--- config.mk ---
export PLATFORM = asap7
export DESIGN_NAME = mem_access_unit
export DESIGN_NICKNAME = d
export VERILOG_FILES = /design/src/rtl/mem_access_pkg.sv /design/src/rtl/wait_counter.sv /design/src/rtl/mem_access_unit.sv
export SDC_FILE = /design/constraint.sdc
export NUM_CORES = 1
export LEC_CHECK = 0
export BUFFER_PORTS_ARGS = -buffer_cell BUFx2_ASAP7_75t_R
export CELL_PAD_IN_SITES_DETAIL_PLACEMENT = 1
export CELL_PAD_IN_SITES_GLOBAL_PLACEMENT = 1
export CORE_ASPECT_RATIO = 2
export CORE_MARGIN = 1
export CORE_UTILIZATION = 30
export CORNER = TC
export CTS_CLUSTER_DIAMETER = 40
export DETAILED_ROUTE_END_ITERATION = 10
export GPL_TIMING_DRIVEN = 0
export PLACE_DENSITY = 0.71
export RECOVER_POWER = 50
export SYNTH_ARGS = -nofsm -noshare
export SYNTH_HDL_FRONTEND = slang
export SYNTH_HIERARCHICAL = 1
export SYNTH_MINIMUM_KEEP_SIZE = 0
export SYNTH_SLANG_ARGS = --single-unit
--- constraint.sdc ---
# times in ps, capacitances in fF
create_clock -name clk -period 350 [get_ports clk]
set_input_delay 17.5 -clock clk [delete_from_list [all_inputs] [get_ports clk]]
set_output_delay 17.5 -clock clk [all_outputs]
set_load 2 [all_outputs]
--- src/rtl/mem_access_pkg.sv ---
// Shared types and constants for the memory access sequencer.
package mem_access_pkg;

    typedef enum logic [1:0] {IDLE, ACCESS, DONE} state_t;
    typedef enum logic {OP_READ, OP_WRITE} op_t;

    localparam int CNT_WIDTH = 4;

endpackage

--- src/rtl/wait_counter.sv ---
// Loadable down-counter that stops at zero; holds the remaining wait cycles of an access.
module wait_counter
    import mem_access_pkg::*;
#(
    parameter int WIDTH = CNT_WIDTH
) (
    input  logic             clk,
    input  logic             rst_n,
    input  logic             load,
    input  logic [WIDTH-1:0] load_value,
    input  logic             dec,
    output logic             zero
);

    logic [WIDTH-1:0] count;

    always_ff @(posedge clk or negedge rst_n) begin
        if (!rst_n) begin
            count <= '0;
        end else if (load) begin
            count <= load_value;
        end else if (dec && (count != '0)) begin
            count <= count - 1'b1;
        end
    end

    assign zero = (count == '0);

endmodule

--- src/rtl/mem_access_unit.sv ---
// Request/done sequencer holding address and data stable for a fixed number of memory wait cycles.
module mem_access_unit
    import mem_access_pkg::*;
#(
    parameter int ADDR_WIDTH    = 13,
    parameter int DATA_WIDTH    = 8,
    parameter int READ_LATENCY  = 2,
    parameter int WRITE_LATENCY = 1
) (
    input  logic                  clk,
    input  logic                  rst,
    input  logic                  req_read,
    input  logic                  req_write,
    input  logic [ADDR_WIDTH-1:0] req_addr,
    input  logic [DATA_WIDTH-1:0] req_wdata,
    output logic                  ready,
    output logic                  done,
    output logic                  err,
    output logic [DATA_WIDTH-1:0] rdata,
    output logic [ADDR_WIDTH-1:0] mem_addr,
    output logic [DATA_WIDTH-1:0] mem_wdata,
    output logic                  mem_read,
    output logic                  mem_write,
    input  logic [DATA_WIDTH-1:0] mem_rdata
);

    localparam logic [CNT_WIDTH-1:0] RD_LOAD = CNT_WIDTH'(READ_LATENCY - 1);
    localparam logic [CNT_WIDTH-1:0] WR_LOAD = CNT_WIDTH'(WRITE_LATENCY - 1);

    state_t state_q, state_d;
    op_t    op_q;
    logic   accept;
    logic   start;
    logic   conflict;
    logic   cnt_zero;

    assign accept   = (state_q != ACCESS);
    assign start    = accept && (req_read ^ req_write);
    assign conflict = accept && req_read && req_write;

    wait_counter #(.WIDTH(CNT_WIDTH)) u_wait_counter (
        .clk        (clk),
        .rst_n      (rst),
        .load       (start),
        .load_value (req_write ? WR_LOAD : RD_LOAD),
        .dec        (state_q == ACCESS),
        .zero       (cnt_zero)
    );

    always_ff @(posedge clk or negedge rst) begin
        if (!rst) begin
            state_q   <= IDLE;
            op_q      <= OP_READ;
            mem_addr  <= '0;
            mem_wdata <= '0;
            rdata     <= '0;
            err       <= 1'b0;
        end else begin
            state_q <= state_d;
            err     <= conflict;
            if (start) begin
                op_q      <= req_write ? OP_WRITE : OP_READ;
                mem_addr  <= req_addr;
                mem_wdata <= req_wdata;
            end
            if ((state_q == ACCESS) && (op_q == OP_READ) && cnt_zero) begin
                rdata <= mem_rdata;
            end
        end
    end

    always_comb begin
        state_d   = state_q;
        ready     = 1'b0;
        done      = 1'b0;
        mem_read  = 1'b0;
        mem_write = 1'b0;
        case (state_q)
            IDLE: begin
                ready   = 1'b1;
                state_d = start ? ACCESS : IDLE;
            end
            ACCESS: begin
                mem_read  = (op_q == OP_READ);
                // A write commits only once, in the last wait cycle.
                mem_write = (op_q == OP_WRITE) && cnt_zero;
                if (cnt_zero) begin
                    state_d = DONE;
                end
            end
            DONE: begin
                ready   = 1'b1;
                done    = 1'b1;
                state_d = start ? ACCESS : IDLE;
            end
            default: state_d = IDLE;
        endcase
    end

endmodule

### Word-level counts from Yosys, hierarchy flattened

Cells that the tools add are included.

| storage, ports and cells | value |
|---|---|
| input bits | 33 |
| flip-flop bits (word level) | 37 |
| logic and storage cells | 37 |
| output and inout bits | 34 |

| cells by class | value |
|---|---|
| equality and inequality tests | 4 |
| reductions and logical operators | 12 |
| add/sub/neg operators | 1 |
| muxes and demuxes | 11 |
| bitwise gates (word level) | 2 |

Operators by type and width:

| operator | number |
|---|---|
| 4-bit two-way mux | 2 |
| 1-bit logical AND | 7 |
| 1-bit two-way mux | 7 |
| 4-bit logical NOT | 1 |
| 2-bit one-hot mux with 2 select lines | 1 |
| 4-bit nonzero test | 1 |
| 4-bit by 1-bit subtractor with 4-bit output, second input constant | 1 |
| 2-bit by 1-bit equality test with 1-bit output, second input constant | 1 |
| 2-bit equality test, second input constant | 1 |
| 2-bit logical NOT | 1 |
| 2-bit two-way mux | 1 |
| 2-bit by 1-bit != test with 1-bit output, second input constant | 1 |
| 2-bit != test, second input constant | 1 |
| 2-bit nonzero test | 1 |
| 2-bit OR reduction | 1 |
| 1-bit inverter | 1 |
| 1-bit XOR | 1 |

### Depth between registers and ports, before layout

Gate-level depths: netlist (run 1).

| depth | value |
|---|---|
| depth in word-level cells | 4 |
| gate-level depth with buffers | 9 |
| depth with buffers taken out | 6 |

### Modules after synthesis

The synthesis (run 1) kept the hierarchy.

By module, submodules not included:

| module | sequential area each (µm²) | cells each | area an instance (µm²) | times used |
|---|---|---|---|---|
| mem_access_unit | 12.510 | 158 | 23.255 | 1 |
| wait_counter | 1.516 | 26 | 3.732 | 1 |

### Worst setup path after synthesis (run 1)

No wires, ideal clock.

| path | value |
|---|---|
| path type | register to register |
| start | register state_q[0] |
| end | register u_wait_counter.count[0] |
| clock period less this slack | 291.1 ps |
| data required time | 330.6 ps |
| cell stages (with the launch flop) | 10 |
| path slack | 58.9 ps |
| setup time | 19.4 ps |
| path buffers | 3 |
| arrival | 271.7 ps |
| path through | DFFASRHQNx1 BUFx3 INVx2 AO21x1 BUFx2 INVx1 BUFx2 INVx1 AND3x1 AO222x2 |

| between the ends | value |
|---|---|
| word-level cells in the longest chain between the ends | 3 |
| elaborated cells on any way between the ends | 6 |
| classes of those cells | eq/ne (2); mux (1); reduce/logical (3) |

Ends and longest elaborated chain:

| what | line | text |
|---|---|---|
| start: declaration | mem_access_unit.sv:30 | `state_t state_q, state_d;` |
| start signal: assignment | mem_access_unit.sv:59 | `state_q <= state_d;` |
| 2-bit by 1-bit != test with 1-bit output * | mem_access_unit.sv:37 | `assign accept = (state_q != ACCESS);` |
| 1-bit logical AND * | mem_access_unit.sv:38 | `assign start = accept && (req_read ^ req_write);` |
| net start | mem_access_unit.sv:33 | `logic start;` |
| 4-bit two-way mux / 2-bit nonzero test (equally long branches) | n/a |  |
| end signal: assignment | wait_counter.sv:21 | `count <= load_value;` |
| end signal: assignment | wait_counter.sv:23 | `count <= count - 1'b1;` |
| end: declaration | wait_counter.sv:15 | `logic [WIDTH-1:0] count;` |

Mark *: on every way through the listed nets, which the timed path passes. The rest lies on a longest branch.
A chain may end at the register's enable or synchronous reset.

### Worst setup path in the final report (run 1)

| path | value |
|---|---|
| start | register u_wait_counter.count[0] |
| end | output port mem_write |

| between the ends | value |
|---|---|
| word-level cells in the longest chain between the ends | 3 |

Ends and longest elaborated chain:

| what | line | text |
|---|---|---|
| 4-bit logical NOT | wait_counter.sv:27 | `assign zero = (count == '0);` |
| net cnt_zero | mem_access_unit.sv:35 | `logic cnt_zero;` |
| 1-bit logical AND | mem_access_unit.sv:86 | `mem_write = (op_q == OP_WRITE) && cnt_zero;` |
| 1-bit two-way mux | mem_access_unit.sv:78 | `case (state_q)` |
| end: declaration | mem_access_unit.sv:23 | `output logic mem_write,` |

The timed path passes the listed nets, and every way through them passes these cells.

==> impl_metrics.json, run 1 <==
{
  "clockPowerShare_pct": 14.1,
  "tightest_slew_ps": 164,
  "io_pins": 67,
  "die_w_um": 8.71,
  "r2r_slack_ps": 47,
  "start_kind": "register",
  "grt_remaining_overflow": 0,
  "dr.pass1.iters": 2,
  "ir_drop_uv": 2980,
  "yosys_warnings": 33,
  "die_h_um": 15.4,
  "ys_seq_elements": 37,
  "cp-end-kind": "output pin",
  "drt_iter0_drc": 20,
  "critical_path_arrival_ps": 288,
  "core_um2": 87.9,
  "cts_buffers": 5,
  "synthArstFlopShare_pct": 100,
  "grt_max_degree": 38,
  "status": "complete, no violations",
  "crit_fanout": 10,
  "synth_flop_cell": "DFFASRHQNx1",
  "p_per_area_nw_per_um2": 17700,
  "combPwrFrac_pct": 51.5,
  "syn_area_um2": 27.0,
  "p_sw_share_pct": 36.9,
  "dp_hpwl_um": 509,
  "grt_usage_pct": 6.37,
  "drive_gt1_share_pct": 50.5,
  "grt_pass1_vias": 2181,
  "insertion_delay_ps": 56,
  "clockRootBuffer": "BUFx4",
  "cts.path.max_buffers": 2,
  "path_clk_slew_ps": 22,
  "ys_top_cells_by_area": "DFFASRHQNx1 52%, OA211x2 9.9%, AO21x2 6.8%",
  "crit_start": "u_wait_counter/count[0]",
  "synth_cells": 184,
  "seq_area_frac_synth_pct": 52.0,
  "n_antenna_cell": 0,
  "die_area_um2": 134,
  "worstSetupPathType": "register to output pin",
  "rsz0062_at_grt": "false",
  "post-layout-total-power_uw": 672,
  "r2r_end": "u_wait_counter/count[0]",
  "power.internal_uw": 424,
  "port_buffers": 66,
  "post_drt_wl_per_cell_um": 1.67,
  "drc": 0,
  "slew_violations": 0,
  "cts-htree-levels": 2,
  "leakagePower_uw": 0.0250,
  "hold_viol": 0,
  "endpoint": "mem_write",
  "rr_startpoint": "state_q[0]",
  "hold_class": "input pin to register",
  "final.setup.tns_ps": 0,
  "gp_congestion": 0.513,
  "avgSynthCellArea_um2": 0.147,
  "antenna_left": 0,
  "holdWs_ps": 2.38,
  "yosys.cell_types.count": 30,
  "final_cells": 403,
  "cts_hold_buf": 8,
  "postCtsResizedCells": 0,
  "grt_pass1_wl_um": 1080,
  "fmax_ghz": 3.28,
  "p_seq_share_pct": 34.4,
  "areaGrowthSynthToFinish_pct": 40.8,
  "synth_top_cell_area_share_pct": 52.0,
  "cap_violations": 0,
  "switchingPower_uw": 247,
  "slew_headroom_pct": 48.8,
  "post-route-min-period_ps": 305,
  "num_rows": 49,
  "initial_utilization_pct": 30.7,
  "cts_tree": "done",
  "clock_skew_ps": 3.61,
  "num_vias": 2132,
  "fin_nets": 337,
  "setup_violations": 0,
  "synth_top_area_cell": "DFFASRHQNx1",
  "cts_setup_buffers": 0,
  "r2r_cells": 9,
  "routed_wirelength_um": 675,
  "period_share_pct": 87.2,
  "dp.cells": 385,
  "final_area_um2": 38.0,
  "placed_cell_area_um2": 36.3,
  "cts_num_sinks": 37,
  "vias_per_cell": 5.29,
  "crit_required_ps": 333
}
power by group through the flow:
stage                     combinational [µW]  sequential, µW  clock (µW)
after floorplan                          251             232           0
after global placement                   344             234           0
after detailed placement                 346             235           0
after CTS                                351             231        96.7
after global routing                     366             235         100
final                                    346             231        94.7
routing by layer:
layer  global-route usage [%]  share of wire (%)  wire length [µm]
M7                          0                  0                 0
M4                       1.68                6.5                44
M5                       4.07                8.0                54
M6                          0                  0                 0
M2                       11.2                 31               212
M3                       13.9                 54               364
layout by cell type, fill, tap and decap left out, types with 3 or more instances in the layout:
cell         synthesis  routed
INVx1               39      39
OA211x2             23      23
AND3x1               4       4
BUFx4                0       5
AO21x2              18      18
BUFx2               10      87
TIEHIx1              2      37
DFFASRHQNx1         37      37
AND2x2               3       3
BUFx3                3       3
TIELOx1              1       3
AND5x1               8       8
AO21x1              12      12
state kept, by name, summed over array words and instances, names as in the netlist:
name / cells
err: 1
mem_addr: 13
mem_wdata: 8
op_q: 1
rdata: 8
state_q: 2
u_wait_counter/count: 4
metrics by stage:
step | util [%] | worst slack (ps)
CTS | 43.1 | 42.4
finish | 43.2 | 45.0
floorplan | - | 58.9
detailed placement | 41.3 | 48.0
global route | 43.2 | 34.1
global placement | 41.3 | 49.5
worst max-delay path: stages, from the launching register on:
cell         delay (ps)
DFFASRHQNx1          81
AND4x2               50
BUFx3                28
AND3x2               31
AND2x2               20
BUFx2                20
cell families (layout without fill, tap and decap cells):
| group | after synthesis | after routing | share of synthesized area [%] |
|---|---|---|---|
| AO/OA/AOI/OAI | 61 | 61 | 25.3 |
| buffers and inverters | 56 | 140 | 11.5 |
| flip-flops | 37 | 37 | 52.0 |
| AND/OR/NAND/NOR | 25 | 25 | 9.51 |
| other | 3 | 40 | 0.486 |
| XOR/XNOR | 2 | 2 | 1.24 |
cell usage after synthesis, drive strengths merged (2+ instances only):
cell type,number
INV,41
DFFASRHQN,37
AO21,30
OA211,23
BUF,15
AND5,8
AND3,5
AND2,3
AND4,2
AOI21,2
NOR2,2
OA31,2
OR2,2
TIEHI,2
worst min-delay path by stage:
stage	from	cells after the start	slack, ps	to
floorplan	rst	0	-4	err
global placement	rst	1	53	mem_wdata[7]
detailed placement	rst	1	53	mem_wdata[7]
CTS	mem_rdata[3]	3	0.2	rdata[3]
global route	req_write	2	0.5	err
finish	req_write	2	2	err
final cells by class:
type | instances | area [µm²]
fillers | 591 | 49.9
flip-flops and latches | 37 | 14.0
multi-input cells | 88 | 9.72
repair buffers | 76 | 5.54
well taps | 98 | 2.86
inverters | 41 | 1.82
tie cells | 40 | 1.75
plain buffers | 15 | 1.28
clock buffers | 8 | 0.991
Note: power is estimated with default switching activity, not from simulation.
==> run 2, diff against run 1 <==
--- a/config.mk
+++ b/config.mk
@@ -5,6 +5,7 @@
 export SDC_FILE = /design/constraint.sdc
 export NUM_CORES = 1
 export LEC_CHECK = 0
+export ABC_AREA = 1
 export BUFFER_PORTS_ARGS = -buffer_cell BUFx2_ASAP7_75t_R
 export CELL_PAD_IN_SITES_DETAIL_PLACEMENT = 1
 export CELL_PAD_IN_SITES_GLOBAL_PLACEMENT = 1
@@ -15,7 +16,7 @@
 export CTS_CLUSTER_DIAMETER = 40
 export DETAILED_ROUTE_END_ITERATION = 10
 export GPL_TIMING_DRIVEN = 0
-export PLACE_DENSITY = 0.71
+export PLACE_DENSITY = 0.69
 export RECOVER_POWER = 50
 export SYNTH_ARGS = -nofsm -noshare
 export SYNTH_HDL_FRONTEND = slang
==> impl_metrics.json, run 2 <==
{
  "status": "complete, no violations",
  "clock_skew_ps": 3.24,
  "final_common_cell": "BUFx2",
  "setup_ws_ps": 20.2,
  "synth_cells": 217,
  "post_drt_wl_per_cell_um": 1.47,
  "top_register": "mem_addr",
  "cp-end-kind": "register",
  "multiInputGateArea_um2": 15.1,
  "crit_fanout": 10,
  "core_um2": 107,
  "synth_flop_cell": "DFFASRHQNx1",
  "slew_violations": 0,
  "n_antenna_cell": 0,
  "worstSetupPathType": "register to register",
  "final_cell_mix": "117 x BUFx2, 37 x INVx1, 37 x DFFASRHQNx1, 37 x TIEHIx1, 28 x OAI21x1",
  "synthArstFlopShare_pct": 100,
  "dp_hpwl_um": 526,
  "final.setup.tns_ps": 0,
  "cap_violations": 0,
  "drive_gt1_share_pct": 41.0,
  "num_vias": 2371,
  "ir_drop_uv": 3210,
  "post-layout-total-power_uw": 811,
  "io_pins": 67,
  "insertion_delay_ps": 55,
  "grt.busiest_layer": "M3",
  "seq_area_frac_synth_pct": 43.0,
  "tightest_slew_ps": 168,
  "critical_path_arrival_ps": 368,
  "cts_num_sinks": 37,
  "die_h_um": 16.7,
  "cts-htree-levels": 2,
  "fmax_ghz": 3.03,
  "rsz0062_at_grt": "false",
  "use_m4_pct": 1.44,
  "m2_usage_pct": 9.75,
  "cts_buffers": 5,
  "cts_tree": "done",
  "seq_area_um2": 14.0,
  "drt-m2-wl_um": 219,
  "period_share_pct": 94.2,
  "utilization_pct": 43.5,
  "grt_use_m3_pct": 13.2,
  "gp_congestion": 0.508,
  "areaGrowthSynthToFinish_pct": 42.6,
  "clockRootBuffer": "BUFx4",
  "synth_common_cells": "37 x DFFASRHQNx1, 37 x INVx1, 28 x OAI21x1",
  "ys_top_cells_by_area": "DFFASRHQNx1 43%, NAND3x1 11%, OAI21x1 10%",
  "grt_pass1_wl_um": 1150,
  "grt_max_degree": 38,
  "dp_slack_ps": 26.4,
  "post-route-min-period_ps": 330,
  "port_buffers": 66,
  "postCtsResizedCells": 0,
  "die_w_um": 9.37,
  "yosys_warnings": 33,
  "dr.pass1.iters": 2,
  "grt_remaining_overflow": 0,
  "crit_start": "state_q[0]",
  "synth_top_area_cell": "DFFASRHQNx1",
  "routed_wirelength_um": 710,
  "drc": 0,
  "largest_reg_flops": 13,
  "num_rows": 54,
  "reg_top3": "mem_addr (13), mem_wdata (8), rdata (8)",
  "wl_m4_um": 38,
  "slew_headroom_pct": 47.4,
  "fillers": 721,
  "hold_class": "input pin to register",
  "crit_required_ps": 388,
  "wl_m3_um": 397,
  "grt_usage_pct": 5.77,
  "path_clk_slew_ps": 22,
  "vias_per_cell": 4.90,
  "syn_area_um2": 32.6,
  "cts_hold_buf": 42,
  "hold_viol": 0,
  "die_area_um2": 157,
  "fin_nets": 409,
  "setup_violations": 0,
  "antenna_left": 0,
  "ys_seq_elements": 37,
  "synth_top_cell_area_share_pct": 43.0,
  "avgSynthCellArea_um2": 0.150,
  "rr_startpoint": "state_q[0]",
  "drt_iter0_drc": 23,
  "start_kind": "register",
  "initial_utilization_pct": 30.5,
  "grt_pass1_vias": 2546,
  "yosys.cell_types.count": 30,
  "cts.path.max_buffers": 2,
  "p_per_area_nw_per_um2": 17400,
  "hold_path.startpoint": "mem_rdata[6]",
  "leakagePower_uw": 0.0284,
  "cts_setup_buffers": 0
}
## run 2: cell types whose count changed after synthesis, moves of 8 or more
cell | previous run | this run
OAI21x1 | 0 | 28
NAND3x1 | 0 | 23
OA211x2 | 23 | 0
NAND2x1 | 1 | 23
AO21x2 | 18 | 0
AO21x1 | 12 | 1
NOR2x1 | 2 | 13
BUFx2 | 10 | 1
AND5x1 | 8 | 0
## run 2: worst paths after layout
| check | endpoint | slack (ps) | cells after the start |
|---|---|---|---|
| min | rdata[6] | 1 | 4 |
| min reg2reg | mem_addr[12] | 64 | 3 |
| min in group asynchronous | rdata[0] | 5 | 2 |
| max | u_wait_counter/count[2] | 20 | 9 |
| max reg2reg | u_wait_counter/count[2] | 20 | 9 |
| max in group asynchronous | mem_wdata[2] | 307 | 2 |
## run 2: where the power goes
group	switching [µW]	leakage [µW]	internal [µW]
combinational	296	0.0211	196
clock	41.3	0.000904	38.2
sequential	28.8	0.00639	211
total	366	0.0284	445
## run 2: layout make-up
type | count | share of cell area (%)
plain buffers | 11 | 3.04
clock buffers | 7 | 1.63
inverters | 42 | 4.23
multi-input cells | 124 | 32.4
flip-flops and latches | 37 | 30.1
well taps | 108 | 6.77
tie cells | 40 | 3.76
repair buffers | 115 | 18.0
## run 2: kinds of logic after synthesis
family / synth area share [%]
XOR/XNOR: 0.983
AO/OA/AOI/OAI: 14.3
AND/OR/NAND/NOR: 31.0
flip-flops: 43.0
other: 0.402
buffers and inverters: 10.4
## run 2: metal layers
layer	vias to the layer above	share of wire, %
M2	1280	31
M6	2	0
M7	-	0
M4	47	5.4
M3	92	56
M5	4	7.7
M1	946	-
## run 2: stage by stage
step / hold slack, ps / instances / cell area (µm²)
finish: 1.39 / 484 / 46.5
global route: 0.0793 / 484 / 46.5
CTS: 0.00570 / 477 / 46.0
detailed placement: 42.7 / 428 / 42.2
global placement: 42.4 / 428 / 42.2
floorplan: -3.66 / 254 / 34.2
## run 2: worst max-delay path, stage by stage, from the launching register on
cell	delay, ps
DFFASRHQNx1	89
INVx3	28
NAND2x2	32
BUFx6f	35
AND2x2	25
BUFx3	24
INVx2	23
OR2x2	27
OAI21x1	11
OAI21x1	12
==> run 3, diff against run 2 <==
--- a/config.mk
+++ b/config.mk
@@ -13,6 +13,7 @@
 export CORE_MARGIN = 1
 export CORE_UTILIZATION = 30
 export CORNER = TC
+export CTS_BUF_LIST = BUFx4_ASAP7_75t_R BUFx8_ASAP7_75t_R
 export CTS_CLUSTER_DIAMETER = 40
 export DETAILED_ROUTE_END_ITERATION = 10
 export GPL_TIMING_DRIVEN = 0
==> impl_metrics.json, run 3 (synthesis results as in run 2) <==
{
  "status": "complete, no violations",
  "ir_drop_uv": 3210,
  "r2r_cells": 9,
  "crit_start": "state_q[0]",
  "gp_congestion": 0.508,
  "die_w_um": 9.37,
  "critical_path_arrival_ps": 368,
  "final_cell_mix": "115 x BUFx2, 37 x INVx1, 37 x DFFASRHQNx1, 37 x TIEHIx1, 28 x OAI21x1",
  "post_drt_wl_per_cell_um": 1.47,
  "reg_top3": "mem_addr (13), mem_wdata (8), rdata (8)",
  "routed_wirelength_um": 709,
  "period_share_pct": 94.4,
  "worstSetupPathType": "register to register",
  "areaGrowthSynthToFinish_pct": 42.5,
  "hold_path.startpoint": "mem_rdata[5]",
  "drt_iter0_drc": 16,
  "setup_violations": 0,
  "rr_startpoint": "state_q[0]",
  "leakagePower_uw": 0.0284,
  "grt_max_degree": 38,
  "slew_headroom_pct": 48.0,
  "fin_nets": 408,
  "crit_required_ps": 388,
  "rsz0062_at_grt": "false",
  "grt_pass1_wl_um": 1150,
  "insertion_delay_ps": 56,
  "cts_setup_buffers": 0,
  "start_kind": "register",
  "final.setup.tns_ps": 0,
  "cp-end-kind": "register",
  "r2r_slack_ps": 20,
  "cts-htree-levels": 2,
  "die_h_um": 16.7,
  "p_per_area_nw_per_um2": 17500,
  "num_vias": 2352,
  "worstHoldEndpoint": "rdata[5]",
  "drc": 0,
  "grt_usage_pct": 5.78,
  "hold_path_depth": 4,
  "n_antenna_cell": 0,
  "die_area_um2": 157,
  "fmax_ghz": 3.03,
  "num_rows": 54,
  "grt_pass1_vias": 2548,
  "initial_utilization_pct": 30.5,
  "dr.pass1.iters": 3,
  "port_buffers": 66,
  "cts_buffers": 5,
  "slew_violations": 0,
  "clockRootBuffer": "BUFx4",
  "cts_tree": "done",
  "dp_hpwl_um": 526,
  "cap_violations": 0,
  "post-route-min-period_ps": 330,
  "antenna_left": 0,
  "core_um2": 107,
  "largest_reg_flops": 13,
  "grt_remaining_overflow": 0,
  "tightest_slew_ps": 166,
  "r2r_end": "u_wait_counter/count[2]",
  "io_pins": 67,
  "cts.path.max_buffers": 2,
  "cts_num_sinks": 37,
  "postCtsResizedCells": 0,
  "top_register": "mem_addr",
  "crit_fanout": 10,
  "drive_gt1_share_pct": 40.8,
  "holdWs_ps": 1.09,
  "utilization_pct": 43.4,
  "path_clk_slew_ps": 23,
  "hold_class": "input pin to register",
  "hold_viol": 0,
  "clock_skew_ps": 3.42,
  "vias_per_cell": 4.87,
  "final_common_cell": "BUFx2"
}
[run 3: what timing repair did]
action | in CTS | in global routing
endpoints found under the setup margin | 0 | 0
hold buffers | 42 | 6
hold endpoints to repair | 69 | 6
[run 3: worst max-delay path by stage]
stage          cells after the start                       to  slack [ps]
2_1_floorplan                      9  u_wait_counter/count[2]          39
3_3_place_gp                       9  u_wait_counter/count[2]          28
3_5_place_dp                       9  u_wait_counter/count[2]          26
4_1_cts                            9  u_wait_counter/count[2]          22
5_1_grt                            9  u_wait_counter/count[2]          11
6_report                           9  u_wait_counter/count[2]          20
[run 3: power breakdown]
part	switching, µW	total, µW	internal, µW
Combinational	296	492	196
Clock	41.9	82.4	40.5
Sequential	28.8	239	211
[run 3: layout make-up]
type | instances | area, µm²
tie cells | 40 | 1.75
inverters | 42 | 1.97
clock buffers | 7 | 0.787
flip-flops and latches | 37 | 14.0
plain buffers | 11 | 1.41
repair buffers | 114 | 8.31
well taps | 108 | 3.15
multi-input cells | 124 | 15.1
fillers | 721 | 60.6
[run 3: routing by layer]
metal  share of wire, %  track usage (%)  vias to the layer above  wire (µm)
M6                    0                0                        2          0
M5                  7.8             3.45                        4         55
M1                    -                -                      944          -
M2                   31             9.72                     1265        221
M3                   56             13.3                       90        396
M4                  5.1             1.44                       47         36
M7                    0                0                        -          0
[run 3: per-stage QoR]
step                      instance area (µm²)  cells  total power (µW)  worst slack (ps)
after floorplan                          34.2    254               625              39.5
after global placement                   42.2    428               726              28.5
after detailed placement                 42.2    428               733              26.4
after CTS                                46.0    477               823              22.4
after global routing                     46.5    483               852              10.5
final                                    46.5    483               814              19.8
[run 3: critical path: stages, from the launching register on]
cell         delay, ps
DFFASRHQNx1         89
INVx3               28
NAND2x2             32
BUFx6f              35
AND2x2              25
BUFx3               24
INVx2               23
OR2x2               27
OAI21x1             11
OAI21x1             12
